### src/rtl/fifo_pkg.sv
// Shared defaults for the single-clock FIFO core and its storage.
package fifo_pkg;

    localparam int unsigned FIFO_DLEN_DEF = 8;
    localparam int unsigned FIFO_ALEN_DEF = 8;

endpackage

### src/rtl/sync_fifo_core_if.sv
// Producer/consumer port bundle of the FIFO core; the FIFO sits on the slave side.
interface sync_fifo_core_if
    import fifo_pkg::*;
#(
    parameter int unsigned DLEN = FIFO_DLEN_DEF
);

    logic            i_wen;
    logic [DLEN-1:0] i_wdata;
    logic            o_wfull;
    logic            i_ren;
    logic [DLEN-1:0] o_rdata;
    logic            o_rempty;

    modport master (
        output i_wen, i_wdata, i_ren,
        input  o_wfull, o_rdata, o_rempty
    );

    modport slave (
        input  i_wen, i_wdata, i_ren,
        output o_wfull, o_rdata, o_rempty
    );

endinterface

### src/rtl/sdp_ram1.sv
// Simple dual-port RAM: one write port, one registered read port, single clock.
module sdp_ram1
    import fifo_pkg::*;
#(
    parameter int unsigned DLEN = FIFO_DLEN_DEF,
    parameter int unsigned ALEN = FIFO_ALEN_DEF
) (
    input  logic            clk,
    input  logic            rstn,
    input  logic            i_wen,
    input  logic [ALEN-1:0] i_waddr,
    input  logic [DLEN-1:0] i_wdata,
    input  logic            i_ren,
    input  logic [ALEN-1:0] i_raddr,
    output logic [DLEN-1:0] o_rdata
);

    localparam int unsigned DEPTH = 2 ** ALEN;

    logic [DLEN-1:0] mem [0:DEPTH-1];
    logic [DLEN-1:0] rdata_q;

    // NOTE: the storage array has no reset so it can map onto block RAM; only the read register is reset.
    always_ff @(posedge clk) begin
        if (i_wen) begin
            mem[i_waddr] <= i_wdata;
        end
    end

    always_ff @(posedge clk or negedge rstn) begin
        if (!rstn) begin
            rdata_q <= '0;
        end else if (i_ren) begin
            rdata_q <= mem[i_raddr];
        end
    end

    assign o_rdata = rdata_q;

endmodule

### src/rtl/sync_fifo_core.sv
// Single-clock FIFO: binary write/read pointers with a wrap bit, flags from pointer compare.
module sync_fifo_core
    import fifo_pkg::*;
#(
    parameter int unsigned DLEN = FIFO_DLEN_DEF,
    parameter int unsigned ALEN = FIFO_ALEN_DEF
) (
    input  logic              clk,
    input  logic              rstn,
    sync_fifo_core_if.slave   bus
);

    logic [ALEN:0] wptr_q, wptr_d;
    logic [ALEN:0] rptr_q, rptr_d;
    logic          wfull;
    logic          rempty;
    logic          ram_wen;
    logic          ram_ren;

    // Equal pointers mean empty; same address but opposite wrap bit means full.
    assign rempty = (wptr_q == rptr_q);
    assign wfull  = (wptr_q[ALEN] != rptr_q[ALEN]) &&
                    (wptr_q[ALEN-1:0] == rptr_q[ALEN-1:0]);

    assign bus.o_rempty = rempty;
    assign bus.o_wfull  = wfull;

    // Write side
    // NOTE: every signal written here gets a default first, so no path leaves it unassigned and no latch is inferred.
    always_comb begin
        ram_wen = bus.i_wen & ~wfull;
        wptr_d  = wptr_q;
        if (ram_wen) begin
            wptr_d = wptr_q + 1'b1;
        end
    end

    // NOTE: state registers use non-blocking assignments so all flops update together on the edge.
    always_ff @(posedge clk or negedge rstn) begin
        if (!rstn) begin
            wptr_q <= '0;
        end else begin
            wptr_q <= wptr_d;
        end
    end

    // Read side
    always_comb begin
        ram_ren = bus.i_ren & ~rempty;
        rptr_d  = rptr_q;
        if (ram_ren) begin
            rptr_d = rptr_q + 1'b1;
        end
    end

    always_ff @(posedge clk or negedge rstn) begin
        if (!rstn) begin
            rptr_q <= '0;
        end else begin
            rptr_q <= rptr_d;
        end
    end

    sdp_ram1 #(
        .DLEN (DLEN),
        .ALEN (ALEN)
    ) u_ram (
        .clk     (clk),
        .rstn    (rstn),
        .i_wen   (ram_wen),
        .i_waddr (wptr_q[ALEN-1:0]),
        .i_wdata (bus.i_wdata),
        .i_ren   (ram_ren),
        .i_raddr (rptr_q[ALEN-1:0]),
        .o_rdata (bus.o_rdata)
    );

endmodule

### src/flat_wrapper.sv
// flat-port wrapper written by rule: the top's interface ports become plain ports
module sync_fifo_core_flat import fifo_pkg::*;
#(
    parameter int unsigned DLEN = FIFO_DLEN_DEF,
    parameter int unsigned ALEN = FIFO_ALEN_DEF
)
  (clk, rstn, bus_i_wen, bus_i_wdata, bus_i_ren, bus_o_wfull, bus_o_rdata, bus_o_rempty);
  sync_fifo_core_if #(.DLEN(DLEN)) bus_i ();
  input  logic clk;
  input  logic rstn;
  input wire logic [$bits(bus_i.i_wen)-1:0] bus_i_wen;
  input wire logic [$bits(bus_i.i_wdata)-1:0] bus_i_wdata;
  input wire logic [$bits(bus_i.i_ren)-1:0] bus_i_ren;
  output wire logic [$bits(bus_i.o_wfull)-1:0] bus_o_wfull;
  output wire logic [$bits(bus_i.o_rdata)-1:0] bus_o_rdata;
  output wire logic [$bits(bus_i.o_rempty)-1:0] bus_o_rempty;
  assign bus_i.i_wen = bus_i_wen;
  assign bus_i.i_wdata = bus_i_wdata;
  assign bus_i.i_ren = bus_i_ren;
  assign bus_o_wfull = bus_i.o_wfull;
  assign bus_o_rdata = bus_i.o_rdata;
  assign bus_o_rempty = bus_i.o_rempty;
  sync_fifo_core #(.DLEN(DLEN), .ALEN(ALEN)) u_core (.clk(clk), .rstn(rstn), .bus(bus_i));
endmodule
### config.mk
export PLATFORM = asap7
export DESIGN_NAME = sync_fifo_core_flat
export DESIGN_NICKNAME = d
export VERILOG_FILES = /design/src/rtl/fifo_pkg.sv /design/src/rtl/sync_fifo_core_if.sv /design/src/rtl/sdp_ram1.sv /design/src/rtl/sync_fifo_core.sv /design/src/flat_wrapper.sv
export SDC_FILE = /design/constraint.sdc
export NUM_CORES = 2
export LEC_CHECK = 0
export BUFFER_PORTS_ARGS = -buffer_cell BUFx2_ASAP7_75t_R
export CORE_MARGIN = 1.5
export CORE_UTILIZATION = 45
export CORNER = TC
export DETAILED_ROUTE_END_ITERATION = 7
export PLACE_DENSITY = 0.68
export SKIP_LAST_GASP = 1
export SYNTH_ARGS = -nofsm -noshare
export SYNTH_HDL_FRONTEND = slang
export SYNTH_SLANG_ARGS = --single-unit
export TNS_END_PERCENT = 10
### constraint.sdc
# times in ps, capacitances in fF
create_clock -name clk -period 510 [get_ports clk]
set_clock_uncertainty 10 [all_clocks]
set_input_delay 25.5 -clock clk [delete_from_list [all_inputs] [get_ports clk]]
set_output_delay 25.5 -clock clk [all_outputs]
set_load 0.5 [all_outputs]
### asap7_excerpts/config.mk
# Excerpt of asap7/config.mk
# The design's config.mk overrides what is set with ?=.
export DONT_USE_CELLS          = *x1p*_ASAP7* *xp*_ASAP7*
export DONT_USE_CELLS          += SDF* ICG*
export IO_PLACER_H             ?= M4
export IO_PLACER_V             ?= M5
export PLACE_DENSITY ?= 0.60
export MIN_ROUTING_LAYER       ?= M2
export MIN_CLK_ROUTING_LAYER   ?= M4
export MAX_ROUTING_LAYER       ?= M7
### asap7_excerpts/tech.lef
# Excerpt of asap7/lef/asap7_tech_1x_201209.lef
LAYER M1
  TYPE ROUTING ;
  DIRECTION VERTICAL ;
  PITCH 0.036 ;
  WIDTH 0.018 ;
END M1
LAYER M2
  TYPE ROUTING ;
  DIRECTION HORIZONTAL ;
  WIDTH 0.018 ;
  PITCH 0.045 0.036 ;
END M2
LAYER M3
  TYPE ROUTING ;
  DIRECTION VERTICAL ;
  PITCH 0.036 ;
  WIDTH 0.018 ;
END M3
LAYER M4
  TYPE ROUTING ;
  DIRECTION HORIZONTAL ;
  PITCH 0.048 ;
  WIDTH 0.024 ;
END M4
LAYER M5
  TYPE ROUTING ;
  DIRECTION VERTICAL ;
  PITCH 0.048 ;
  WIDTH 0.024 ;
END M5
LAYER M6
  TYPE ROUTING ;
  DIRECTION HORIZONTAL ;
  PITCH 0.064 ;
  WIDTH 0.032 ;
END M6
LAYER M7
  TYPE ROUTING ;
  DIRECTION VERTICAL ;
  PITCH 0.064 ;
  WIDTH 0.032 ;
  TYPE ROUTING ;
  DIRECTION VERTICAL ;
END M7
# Excerpt of asap7/lef/asap7sc7p5t_28_R_1x_220121a.lef
SITE asap7sc7p5t
  CLASS CORE ;
  SIZE 0.054 BY 0.270 ;
END asap7sc7p5t
### asap7_excerpts/setRC.tcl
# Excerpt of asap7/setRC.tcl
# Resistance in kohm and capacitance in fF, per um of wire. Final timing uses extracted values instead.
set_layer_rc -layer M2 -resistance 4.62311E-02 -capacitance 1.84542E-01
set_layer_rc -layer M3 -resistance 3.63251E-02 -capacitance 1.53955E-01
set_layer_rc -layer M4 -resistance 2.03083E-02 -capacitance 1.89434E-01
set_layer_rc -layer M5 -resistance 1.93005E-02 -capacitance 1.71593E-01
set_layer_rc -layer M6 -resistance 1.18619E-02 -capacitance 1.76146E-01
set_layer_rc -layer M7 -resistance 1.25311E-02 -capacitance 1.47030E-01
set_wire_rc -signal -resistance 3.23151E-02 -capacitance 1.73323E-01
set_wire_rc -clock -resistance 5.13971E-02 -capacitance 1.44549E-01
### asap7_excerpts/cells.lib
/* An excerpt, not the whole library; the values are those that the flow read. Cells: for some kinds
   of gate, the type with the most total area after synthesis. Some cells of the worst setup path
   after synthesis are included. Some of that path's arcs have their delay table, in full. Of an
   arc's conditions, only those that set its delay on the path are kept. Further tables are
   examples, with their first few index points only. Units and nominal conditions, the same in each
   file, are given once. Everything else is left out. */
/* asap7/lib/NLDM/asap7sc7p5t_AO_RVT_TT_nldm_211120.lib.gz */
library (asap7sc7p5t_AO_RVT_TT_nldm_211120) {
  delay_model : table_lookup;
  capacitive_load_unit (1,ff);
  leakage_power_unit : "1pW";
  time_unit : "1ps";
  voltage_unit : "1V";
  nom_temperature : 25;
  nom_voltage : 0.7;
  operating_conditions (PVT_0P7V_25C) {
    process : 1;
    temperature : 25;
    voltage : 0.7;
  }
  lu_table_template (delay_template_7x7_x1) {
    variable_1 : input_net_transition;
    variable_2 : total_output_net_capacitance;
  }
  power_lut_template (power_template_7x7_x1) {
    variable_1 : input_transition_time;
    variable_2 : total_output_net_capacitance;
  }
  cell (AO21x1_ASAP7_75t_R) {
    area : 0.08748;
    leakage_power () {
      value : 121.333;
    }
    pin (Y) {
      direction : output;
      function : "(A1 * A2) + (B)";
      max_capacitance : 46.08;
      internal_power () {
        related_pin : "B";
        when : "(!A1 * !A2)";
        rise_power (power_template_7x7_x1) {
          index_1 ("5, 10, 20");
          index_2 ("0.72, 1.44");
          values ( \
            "0.101072, 0.105126", \
            "0.096912, 0.100737", \
            "0.092836, 0.0960597" \
          );
        }
      }
    }
    pin (A1) {
      direction : input;
      capacitance : 0.556025;
    }
    pin (A2) {
      direction : input;
      capacitance : 0.57002;
    }
    pin (B) {
      direction : input;
      capacitance : 0.570737;
    }
  }
  cell (AOI211x1_ASAP7_75t_R) {
    area : 0.17496;
    pin (Y) {
      direction : output;
      function : "(!A1 * !B * !C) + (!A2 * !B * !C)";
      max_capacitance : 46.08;
      timing () {
        related_pin : "A2";
        timing_sense : negative_unate;
        timing_type : combinational;
        cell_rise (delay_template_7x7_x1) {
          index_1 ("5, 10, 20, 40, 80, 160, 320");
          index_2 ("0.72, 1.44, 2.88, 5.76, 11.52, 23.04, 46.08");
          values ( \
            "13.2677, 17.5297, 25.923, 42.5993, 75.8704, 142.375, 275.38", \
            "14.4455, 18.7541, 27.1934, 43.895, 77.1908, 143.707, 276.725", \
            "16.4811, 20.8567, 29.3555, 46.1201, 79.4515, 145.955, 278.967", \
            "19.1619, 24.1677, 33.2664, 50.1145, 83.4904, 150.033, 282.976", \
            "22.8174, 28.764, 39.1324, 57.5489, 91.172, 157.531, 290.833", \
            "27.2067, 34.8141, 47.5876, 68.7963, 106.012, 173.239, 306.543", \
            "31.5892, 41.7852, 58.3029, 84.727, 128.055, 203.38, 338.349" \
          );
        }
      }
    }
    pin (A1) {
      direction : input;
      capacitance : 0.821352;
    }
    pin (A2) {
      direction : input;
      capacitance : 0.905058;
    }
    pin (B) {
      direction : input;
      capacitance : 0.880672;
    }
    pin (C) {
      direction : input;
      capacitance : 0.96419;
    }
  }
}
/* asap7/lib/NLDM/asap7sc7p5t_INVBUF_RVT_TT_nldm_220122.lib.gz */
library (asap7sc7p5t_INVBUF_RVT_TT_nldm_211120) {
  lu_table_template (delay_template_7x7_x1) {
    variable_1 : input_net_transition;
    variable_2 : total_output_net_capacitance;
  }
  cell (BUFx2_ASAP7_75t_R) {
    area : 0.0729;
    leakage_power () {
      value : 136.426;
    }
    pin (Y) {
      direction : output;
      function : "A";
      max_capacitance : 92.16;
    }
    pin (A) {
      direction : input;
      capacitance : 0.534279;
    }
  }
  cell (BUFx3_ASAP7_75t_R) {
    area : 0.08748;
    pin (Y) {
      direction : output;
      function : "A";
      max_capacitance : 92.16;
      timing () {
        related_pin : "A";
        timing_sense : positive_unate;
        timing_type : combinational;
        cell_fall (delay_template_7x7_x1) {
          index_1 ("5, 10, 20, 40, 80, 160, 320");
          index_2 ("1.44, 2.88, 5.76, 11.52, 23.04, 46.08, 92.16");
          values ( \
            "16.6395, 18.8667, 22.6254, 29.2754, 41.9648, 67.0208, 116.975", \
            "18.3329, 20.5664, 24.3236, 30.9962, 43.6936, 68.7655, 118.733", \
            "22.0225, 24.2364, 27.9728, 34.4761, 47.1618, 72.2073, 122.171", \
            "28.2286, 30.5576, 34.4179, 41.1153, 53.6814, 78.6843, 128.637", \
            "36.802, 39.3076, 43.3931, 50.3196, 63.009, 88.0221, 137.98", \
            "48.5232, 51.374, 55.7983, 62.9923, 75.8811, 100.929, 150.946", \
            "64.3952, 67.6884, 72.6856, 80.5673, 93.6845, 118.575, 168.232" \
          );
        }
      }
    }
    pin (A) {
      direction : input;
      capacitance : 0.62959;
    }
  }
}
/* asap7/lib/NLDM/asap7sc7p5t_OA_RVT_TT_nldm_211120.lib.gz */
library (asap7sc7p5t_OA_RVT_TT_nldm_211120) {
  lu_table_template (delay_template_7x7_x1) {
    variable_1 : input_net_transition;
    variable_2 : total_output_net_capacitance;
  }
  cell (OA33x2_ASAP7_75t_R) {
    area : 0.1458;
    pin (Y) {
      direction : output;
      function : "(A1 * B1) + (A1 * B2) + (A1 * B3) + (A2 * B1) + (A2 * B2) + (A2 * B3) + (A3 * B1) + (A3 * B2) + (A3 * B3)";
      max_capacitance : 92.16;
      timing () {
        related_pin : "B1";
        timing_sense : positive_unate;
        timing_type : combinational;
        when : "(A1 * !A2 * !A3 * !B2 * !B3)";
        cell_rise (delay_template_7x7_x1) {
          index_1 ("5, 10, 20, 40, 80, 160, 320");
          index_2 ("1.44, 2.88, 5.76, 11.52, 23.04, 46.08, 92.16");
          values ( \
            "25.5251, 29.4044, 36.0139, 47.9965, 71.1134, 116.915, 208.259", \
            "27.024, 30.904, 37.5134, 49.5022, 72.6127, 118.421, 209.769", \
            "30.2877, 34.1727, 40.7631, 52.7487, 75.874, 121.672, 213.025", \
            "36.7973, 40.6399, 47.1709, 59.1524, 82.277, 128.088, 219.446", \
            "46.053, 50.0236, 56.6561, 68.7825, 91.9373, 137.746, 229.112", \
            "58.716, 62.8896, 69.5291, 81.7214, 104.851, 150.86, 242.207", \
            "74.8819, 79.5441, 86.6764, 98.8381, 121.832, 167.72, 259.246" \
          );
        }
      }
    }
    pin (A1) {
      direction : input;
      capacitance : 0.515753;
    }
    pin (A2) {
      direction : input;
      capacitance : 0.48583;
    }
    pin (A3) {
      direction : input;
      capacitance : 0.550441;
    }
    pin (B1) {
      direction : input;
      capacitance : 0.548862;
    }
    pin (B2) {
      direction : input;
      capacitance : 0.529477;
    }
    pin (B3) {
      direction : input;
      capacitance : 0.585068;
    }
  }
}
/* asap7/lib/NLDM/asap7sc7p5t_SEQ_RVT_TT_nldm_220123.lib */
library (asap7sc7p5t_SEQ_RVT_TT_nldm_220123) {
  power_lut_template (passive_power_template_7x1) {
    variable_1 : input_transition_time;
  }
  cell (DFFHQNx1_ASAP7_75t_R) {
    area : 0.2916;
    leakage_power () {
      value : 229.737;
    }
    pin (QN) {
      direction : output;
      function : "IQN";
      max_capacitance : 46.08;
    }
    pin (CLK) {
      direction : input;
      capacitance : 0.474736;
      internal_power () {
        when : "(!D * !QN)";
        fall_power (passive_power_template_7x1) {
          index_1 ("5, 10, 20");
          values ( \
            "0.573837, 0.570405, 0.564506" \
          );
        }
      }
    }
    pin (D) {
      direction : input;
      capacitance : 0.558822;
    }
    ff (IQN,IQNN) {
      clocked_on : "CLK";
      next_state : "!D";
    }
  }
}
/* asap7/lib/NLDM/asap7sc7p5t_SIMPLE_RVT_TT_nldm_211120.lib.gz */
library (asap7sc7p5t_SIMPLE_RVT_TT_nldm_211120) {
  cell (NAND2x1_ASAP7_75t_R) {
    area : 0.08748;
    leakage_power () {
      value : 91.2355;
    }
    pin (Y) {
      direction : output;
      function : "(!A) + (!B)";
      max_capacitance : 46.08;
    }
    pin (A) {
      direction : input;
      capacitance : 0.990183;
    }
    pin (B) {
      direction : input;
      capacitance : 0.990331;
    }
  }
  cell (NOR2x1_ASAP7_75t_R) {
    area : 0.08748;
    leakage_power () {
      value : 82.0628;
    }
    pin (Y) {
      direction : output;
      function : "(!A * !B)";
      max_capacitance : 46.08;
    }
    pin (A) {
      direction : input;
      capacitance : 1.00136;
    }
    pin (B) {
      direction : input;
      capacitance : 1.01718;
    }
  }
}
Word level (Yosys, flattened, before mapping)

Memories as Yosys holds them, arrays and structs flattened. A register that Yosys moved wholly into a read port is not among the register bits.
Index checks and enable logic that the tools add are counted.

Add/subtract/negate cells: 2
Muxes and demuxes: 2
Reduce and logical (&&, ||, !) cells: 2
Bitwise operators: 4
Equal/unequal tests: 3

Operators by type and width:

| cell                                                          | count |
|---|---|
| 9-bit by 1-bit adder with 9-bit output, second input constant | 2 |
| 9-bit == test                                                 | 1 |
| 8-bit == test                                                 | 1 |
| 1-bit bitwise AND                                             | 2 |
| 1-bit 2-to-1 mux                                              | 2 |
| 1-bit inverter                                                | 2 |
| 1-bit logical AND                                             | 1 |
| 1-bit logical NOT                                             | 1 |
| 1-bit inequality test                                         | 1 |

Input port bits: 12
RAM bits: 2048
Logic and storage cells: 16
Memories kept: 1
Bits in registers: 18

Memories:

| memory           | words | bits a word | read ports | clocked after memory_dff | write ports | RTL line       | source |
|---|---|---|---|---|---|---|---|
| u_core.u_ram.mem | 256   | 8           | 1          | 1                        | 1           | sdp_ram1.sv:20 | `logic [DLEN-1:0] mem [0:DEPTH-1];` |

Logic depth before layout (Yosys ltp)

Word-level depth: 6
Depth in mapped cells: 12
Gate-level depth less buffers: 8

Cells and area by module

A second synthesis with hierarchy kept.

Cell total of the unflattened synthesis: 10882
Area total of the unflattened synthesis: 1405.162 sq um

By module, submodules not included:

| module         | area an instance (sq um) | instances | cells each | sequential area each (sq um) |
|---|---|---|---|---|
| sdp_ram1       | 1389.270                 | 1         | 10779      | 600.229 |
| sync_fifo_core | 15.892                   | 1         | 103        | 6.823 |

Least setup slack after synthesis

No wires, ideal clock.

Path kind: register to register
From: register u_core.rptr_q[0]
To: register u_core.u_ram.rdata_q[6], in the netlist u_core.u_ram.o_rdata[6], read port of u_core.u_ram.mem
Slack: 110.3 ps
Stages on the path, launching flop included: 12
Data arrival time: 361.5 ps
Period minus slack after synthesis: 399.7 ps
Required time: 471.7 ps
Setup time: 28.3 ps
Cell sequence: DFFASRHQNx1 BUFx6f BUFx3 BUFx2 AND2x2 AO21x1 AOI211x1 OA33x2 AOI211x1 OA33x2 OA211x2 AOI21x1

Longest elaborated chain between the ends: 3

Ends and longest elaborated chain:

| what                     | RTL line             | source |
|---|---|---|
| start: declaration       | sync_fifo_core.sv:14 | `logic [ALEN:0] rptr_q, rptr_d;` |
| start signal: assignment | sync_fifo_core.sv:60 | `rptr_q <= rptr_d;` |
| 9-bit == test            | sync_fifo_core.sv:21 | `assign rempty = (wptr_q == rptr_q);` |
| 1-bit inverter           | sync_fifo_core.sv:49 | `ram_ren = bus.i_ren & ~rempty;` |
| 1-bit bitwise AND        | sync_fifo_core.sv:49 |  |
| end: declaration         | sdp_ram1.sv:21       | `logic [DLEN-1:0] rdata_q;` |

Parallel ways exist; a longest one is shown, timed or not.
A chain may end at the register's enable or synchronous reset.

Final worst setup path

From: register u_core.rptr_q[0]
To: register u_core.u_ram.rdata_q[5], in the netlist u_core.u_ram.o_rdata[5], read port of u_core.u_ram.mem

The elaborated chain is that of the path after synthesis.

Use of the excerpt's cells after synthesis

Cells by type:

| cell type        | count | area of all instances (sq um) |
|---|---|---|
| DFFHQNx1         | 2048  | 597.197 |
| AO21x1           | 2208  | 193.156 |
| NOR2x1           | 1706  | 149.241 |
| BUFx2            | 873   | 63.642 |
| NAND2x1          | 539   | 47.152 |
| AOI211x1         | 255   | 44.615 |
| BUFx3            | 270   | 23.620 |
| OA33x2           | 64    | 9.331 |
| other types (32) | 2765  | 294.210 |
| total            | 10728 | 1422.162 |

Worst setup path after synthesis, arc by arc

No wires, ideal clock.

Path kind: register to register
Launch clock arrival: 0.0 ps

Arc by arc:

| cell type   | timing arc | transitions | input slew (ps) | load capacitance (fF) | arc delay (ps) | output arrival (ps) |
|---|---|---|---|---|---|---|
| DFFASRHQNx1 | CLK->QN    | rise->fall  | 0.0             | 4.85                  | 74.7           | 74.7 |
| BUFx6f      | A->Y       | fall->fall  | 50.7            | 7.43                  | 33.0           | 107.7 |
| BUFx3       | A->Y       | fall->fall  | 14.6            | 5.40                  | 25.5           | 133.2 |
| BUFx2       | A->Y       | fall->fall  | 16.7            | 6.11                  | 31.4           | 164.7 |
| AND2x2      | B->Y       | fall->fall  | 24.8            | 0.57                  | 24.1           | 188.7 |
| AO21x1      | B->Y       | fall->fall  | 7.5             | 0.91                  | 22.2           | 210.9 |
| AOI211x1    | A2->Y      | fall->rise  | 11.4            | 0.54                  | 13.7           | 224.6 |
| OA33x2      | B1->Y      | rise->rise  | 22.5            | 0.89                  | 29.6           | 254.2 |
| AOI211x1    | A2->Y      | rise->fall  | 11.3            | 0.54                  | 15.7           | 269.9 |
| OA33x2      | A3->Y      | fall->fall  | 23.3            | 0.40                  | 41.2           | 311.1 |
| OA211x2     | C->Y       | fall->fall  | 13.2            | 0.96                  | 38.4           | 349.5 |
| AOI21x1     | A2->Y      | fall->rise  | 13.9            | 0.56                  | 11.9           | 361.5 |

Data arrival time: 361.5 ps
Required time: 471.7 ps
Slack: 110.3 ps

==> results.cfg <==
[layout]
total_of_fill_cells_in_the_finished_design = 14240
finalNetCount = 10120
area_delta_synth_final_pct = 2.776
layout_cell_share_with_drive_strength_beyond_1_pct = 23.32
finish.utilization_pct = 46.57
diodes = 0
finish.instance_area_mm2 = 0.001462

[worst_setup_path]
critPathMaxFanout = 48
critical_path_arrival_ps = 609
critPathCaptureType = flip-flop
required_ps = 599
critical_path.startpoint_type = flip-flop
setup.worst_path.class = reg2reg

[worst_hold_path]
worstHoldPathType = in2reg

[detailed_routing]
m3_wirelength_um = 17430
wirelength_m2_um = 13150
firstDrtPassIters = 5
first_iter_violations = 2592
post_drt_wl_per_cell_um = 3.307
remaining_drc_errors = 0
drt.antenna.violating_nets = 0
routed_wl_um = 35780
m4RoutedLength_um = 4547
vias = 95750
viasPerCell = 8.850

[outcome]
failed_checks = negative setup slack
outcome = finished, violations left

[floorplanning]
rows = 207
floorplan.initialDensity_pct = 45.31
fp.dieH_um = 59.22
fp.dieArea_mm2 = 0.003507
floorplan.io_pins = 22
chipWidth_um = 59.22
core-area_mm2 = 0.003139

[placed_design]
globalplace.congestion = 0.5886
place_ws_ps = 22.17
place.port_buffers = 21
place_hpwl_um = 21930
post_dp_cell_area_mm2 = 0.001393

[yosys]
ys.warnings.count = 1
postSynth.asyncResetShare_pct = 1.254
syn_avg_cell_area_um2 = 0.1326
postSynthCellCount = 10730
synth.most_common_cell = AO21x1_ASAP7_75t_R
synth.cells.most_frequent = 2208 x AO21x1_ASAP7_75t_R, 2048 x DFFHQNx1_ASAP7_75t_R, 1706 x NOR2x1_ASAP7_75t_R, 873 x BUFx2_ASAP7_75t_R, 539 x NAND2x1_ASAP7_75t_R
post_synth_instance_area_mm2 = 0.001422
synth_top_cells_by_area = DFFHQNx1_ASAP7_75t_R 42%, AO21x1_ASAP7_75t_R 14%, NOR2x1_ASAP7_75t_R 10%
ys_dominant_reg_cell = DFFHQNx1_ASAP7_75t_R
synth.distinct_cells = 40
synth_sequential_area_ratio_pct = 42.69
yosys.area.top_type_share_pct = 41.99
ys_ff_latch = 2074
synth_largest_area_cell = DFFHQNx1_ASAP7_75t_R

[flow_run]
maxCapViolCount = 0

[grt]
via_count_of_the_first_global_routing_pass = 82480
grt_first_pass_wirelength_um = 51430
globalRoute.totalOverflow = 0
grt_max_degree = 113
grt_util_all_layers_pct = 11.75

[timing]
layout_worst_path_cycle_share_pct = 102.0
finalSetupViolCount = 18
fin_crit_ps = 520.2
max_slew.worst_pin.slew_ps = 280.2
slew_violations = 0
max-slew-margin-rel_pct = 12.44
clock.fmax_mhz = 1922
grt_setup_unrepaired = yes
final_critical_path_setup_slack_ps = -10.22
hold_viol_final = 0

[clock_tree]
clock_path_buffers = 3
clkSinkCount = 2074
numCtsBuffers = 110
cts_tree = built
cts.clk_slew.worst_paths_ps = 17
ctsHtreeMaxLevel = 3
clk-insertion-delay-late_ps = 113
clockRootBuffer = BUFx16f_ASAP7_75t_R

[pwr]
p_leak_nw = 1334
worst_ir_drop_vdd_mv = 6.433
pd_cells_mw_per_mm2 = 14360
[path summary, 6_finish.rpt]
check / from / endpoint / slack, ps / depth (start not counted)
max: u_core.rptr_q[0] / u_core.u_ram.o_rdata[5] / -10 / 12
min: bus_i_wdata[0] / u_core.u_ram.mem[129][0] / 22 / 5
max reg2reg: u_core.rptr_q[0] / u_core.u_ram.o_rdata[5] / -10 / 12
min reg2reg: u_core.u_ram.mem[35][4] / u_core.u_ram.mem[35][4] / 44 / 1
max in group asynchronous: rstn / u_core.u_ram.o_rdata[4] / 422 / 7
min in group asynchronous: rstn / u_core.u_ram.o_rdata[7] / 29 / 7
[routing by layer]
metal  global-route usage [%]  vias up  part of all wire, %
M4                      2.916      470                   13
M5                      1.514       18                  1.7
M2                      28.28    53640                   37
M7                          0        -                    0
M3                      24.26     6527                   49
M6                    0.04400        0                0.070
M1                          -    35100                    -
[layout make-up]
type,instances,area (µm²),share of cell area [%]
timing repair buffer,407,45.04,3.081
tap,623,18.17,1.243
tie,26,1.137,0.07781
inverter,214,9.623,0.6584
sequential,2074,607.1,41.53
clock buffer,170,61.37,4.199
multi-input combinational,7271,715.2,48.93
clock inverter,35,4.097,0.2803
[metrics by stage]
stage               std cells  hold slack (ps)  total power, mW  TNS [ps]
floorplan               10750           -5.663            14.90         0
global placement        10580            41.00            16.46         0
detailed placement      10580            41.68            16.51         0
CTS                     10820           0.6933            20.89         0
global route            10820            12.14            21.46    -6.560
finish                  10820            22.31            20.99    -51.33
[critical path, cell delays in order, from the launching register on]
cell and delay [ps]:
DFFASRHQNx1_ASAP7_75t_R 65, BUFx3_ASAP7_75t_R 25, BUFx6f_ASAP7_75t_R 21, INVx8_ASAP7_75t_R 22
BUFx10_ASAP7_75t_R 41, BUFx3_ASAP7_75t_R 48, AO21x1_ASAP7_75t_R 26, AOI211x1_ASAP7_75t_R 23
OA221x2_ASAP7_75t_R 48, AOI211x1_ASAP7_75t_R 44, OA33x2_ASAP7_75t_R 55, OA221x2_ASAP7_75t_R 26
AOI21x1_ASAP7_75t_R 9
[where the power goes]
part / switching [mW] / internal [mW]
logic: 4.72 / 4.13
registers: 0.781 / 6.87
clock network: 1.76 / 2.72
total: 7.27 / 13.7
[repair_timing]
item / in CTS / in global routing
setup buffers: 0 / 1
hold buffers: 37 / 0
endpoints found under the setup margin: 0 / 8
endpoints found under the hold margin: 508 / 0
[logic make-up after synthesis]
| group | share of synthesized area [%] |
|---|---|
| compound gates | 28.45 |
| buf+inv | 7.029 |
| other cells | 0.003076 |
| xor+xnor | 0.3393 |
| flops | 42.69 |
| simple gates | 21.49 |
[cell usage in the layout (no fill, tap or decap), types with 5 or more instances in the layout]
cell type / count
BUFx24_ASAP7_75t_R: 128
OA221x2_ASAP7_75t_R: 75
NAND2x1_ASAP7_75t_R: 539
OA33x2_ASAP7_75t_R: 64
OAI21x1_ASAP7_75t_R: 294
AOI21x1_ASAP7_75t_R: 17
OA21x2_ASAP7_75t_R: 297
AND2x4_ASAP7_75t_R: 22
BUFx8_ASAP7_75t_R: 6
AO221x1_ASAP7_75t_R: 120
INVx1_ASAP7_75t_R: 208
AND3x1_ASAP7_75t_R: 314
OR3x1_ASAP7_75t_R: 5
INVx5_ASAP7_75t_R: 9
BUFx4f_ASAP7_75t_R: 16
OAI22x1_ASAP7_75t_R: 25
OA211x2_ASAP7_75t_R: 388
NOR2x1_ASAP7_75t_R: 1706
BUFx6f_ASAP7_75t_R: 113
AO21x1_ASAP7_75t_R: 2208
OR4x1_ASAP7_75t_R: 8
BUFx3_ASAP7_75t_R: 219
XNOR2x2_ASAP7_75t_R: 21
XOR2x2_ASAP7_75t_R: 8
AOI211x1_ASAP7_75t_R: 255
TIEHIx1_ASAP7_75t_R: 26
DFFHQNx1_ASAP7_75t_R: 2048
BUFx2_ASAP7_75t_R: 60
INVx3_ASAP7_75t_R: 20
AO211x2_ASAP7_75t_R: 8
NAND2x2_ASAP7_75t_R: 18
OA31x2_ASAP7_75t_R: 7
DFFASRHQNx1_ASAP7_75t_R: 26
OR2x2_ASAP7_75t_R: 465
BUFx10_ASAP7_75t_R: 32
AND2x2_ASAP7_75t_R: 362
AO33x2_ASAP7_75t_R: 19
AND4x1_ASAP7_75t_R: 18
[registers in the layout (all words and copies together) (netlist names)]
register / cells
u_core.u_ram.mem: 2048
u_core.rptr_q: 9
u_core.wptr_q: 9
u_core.u_ram.o_rdata: 8
No activity file was read; power rests on OpenSTA's default activity.
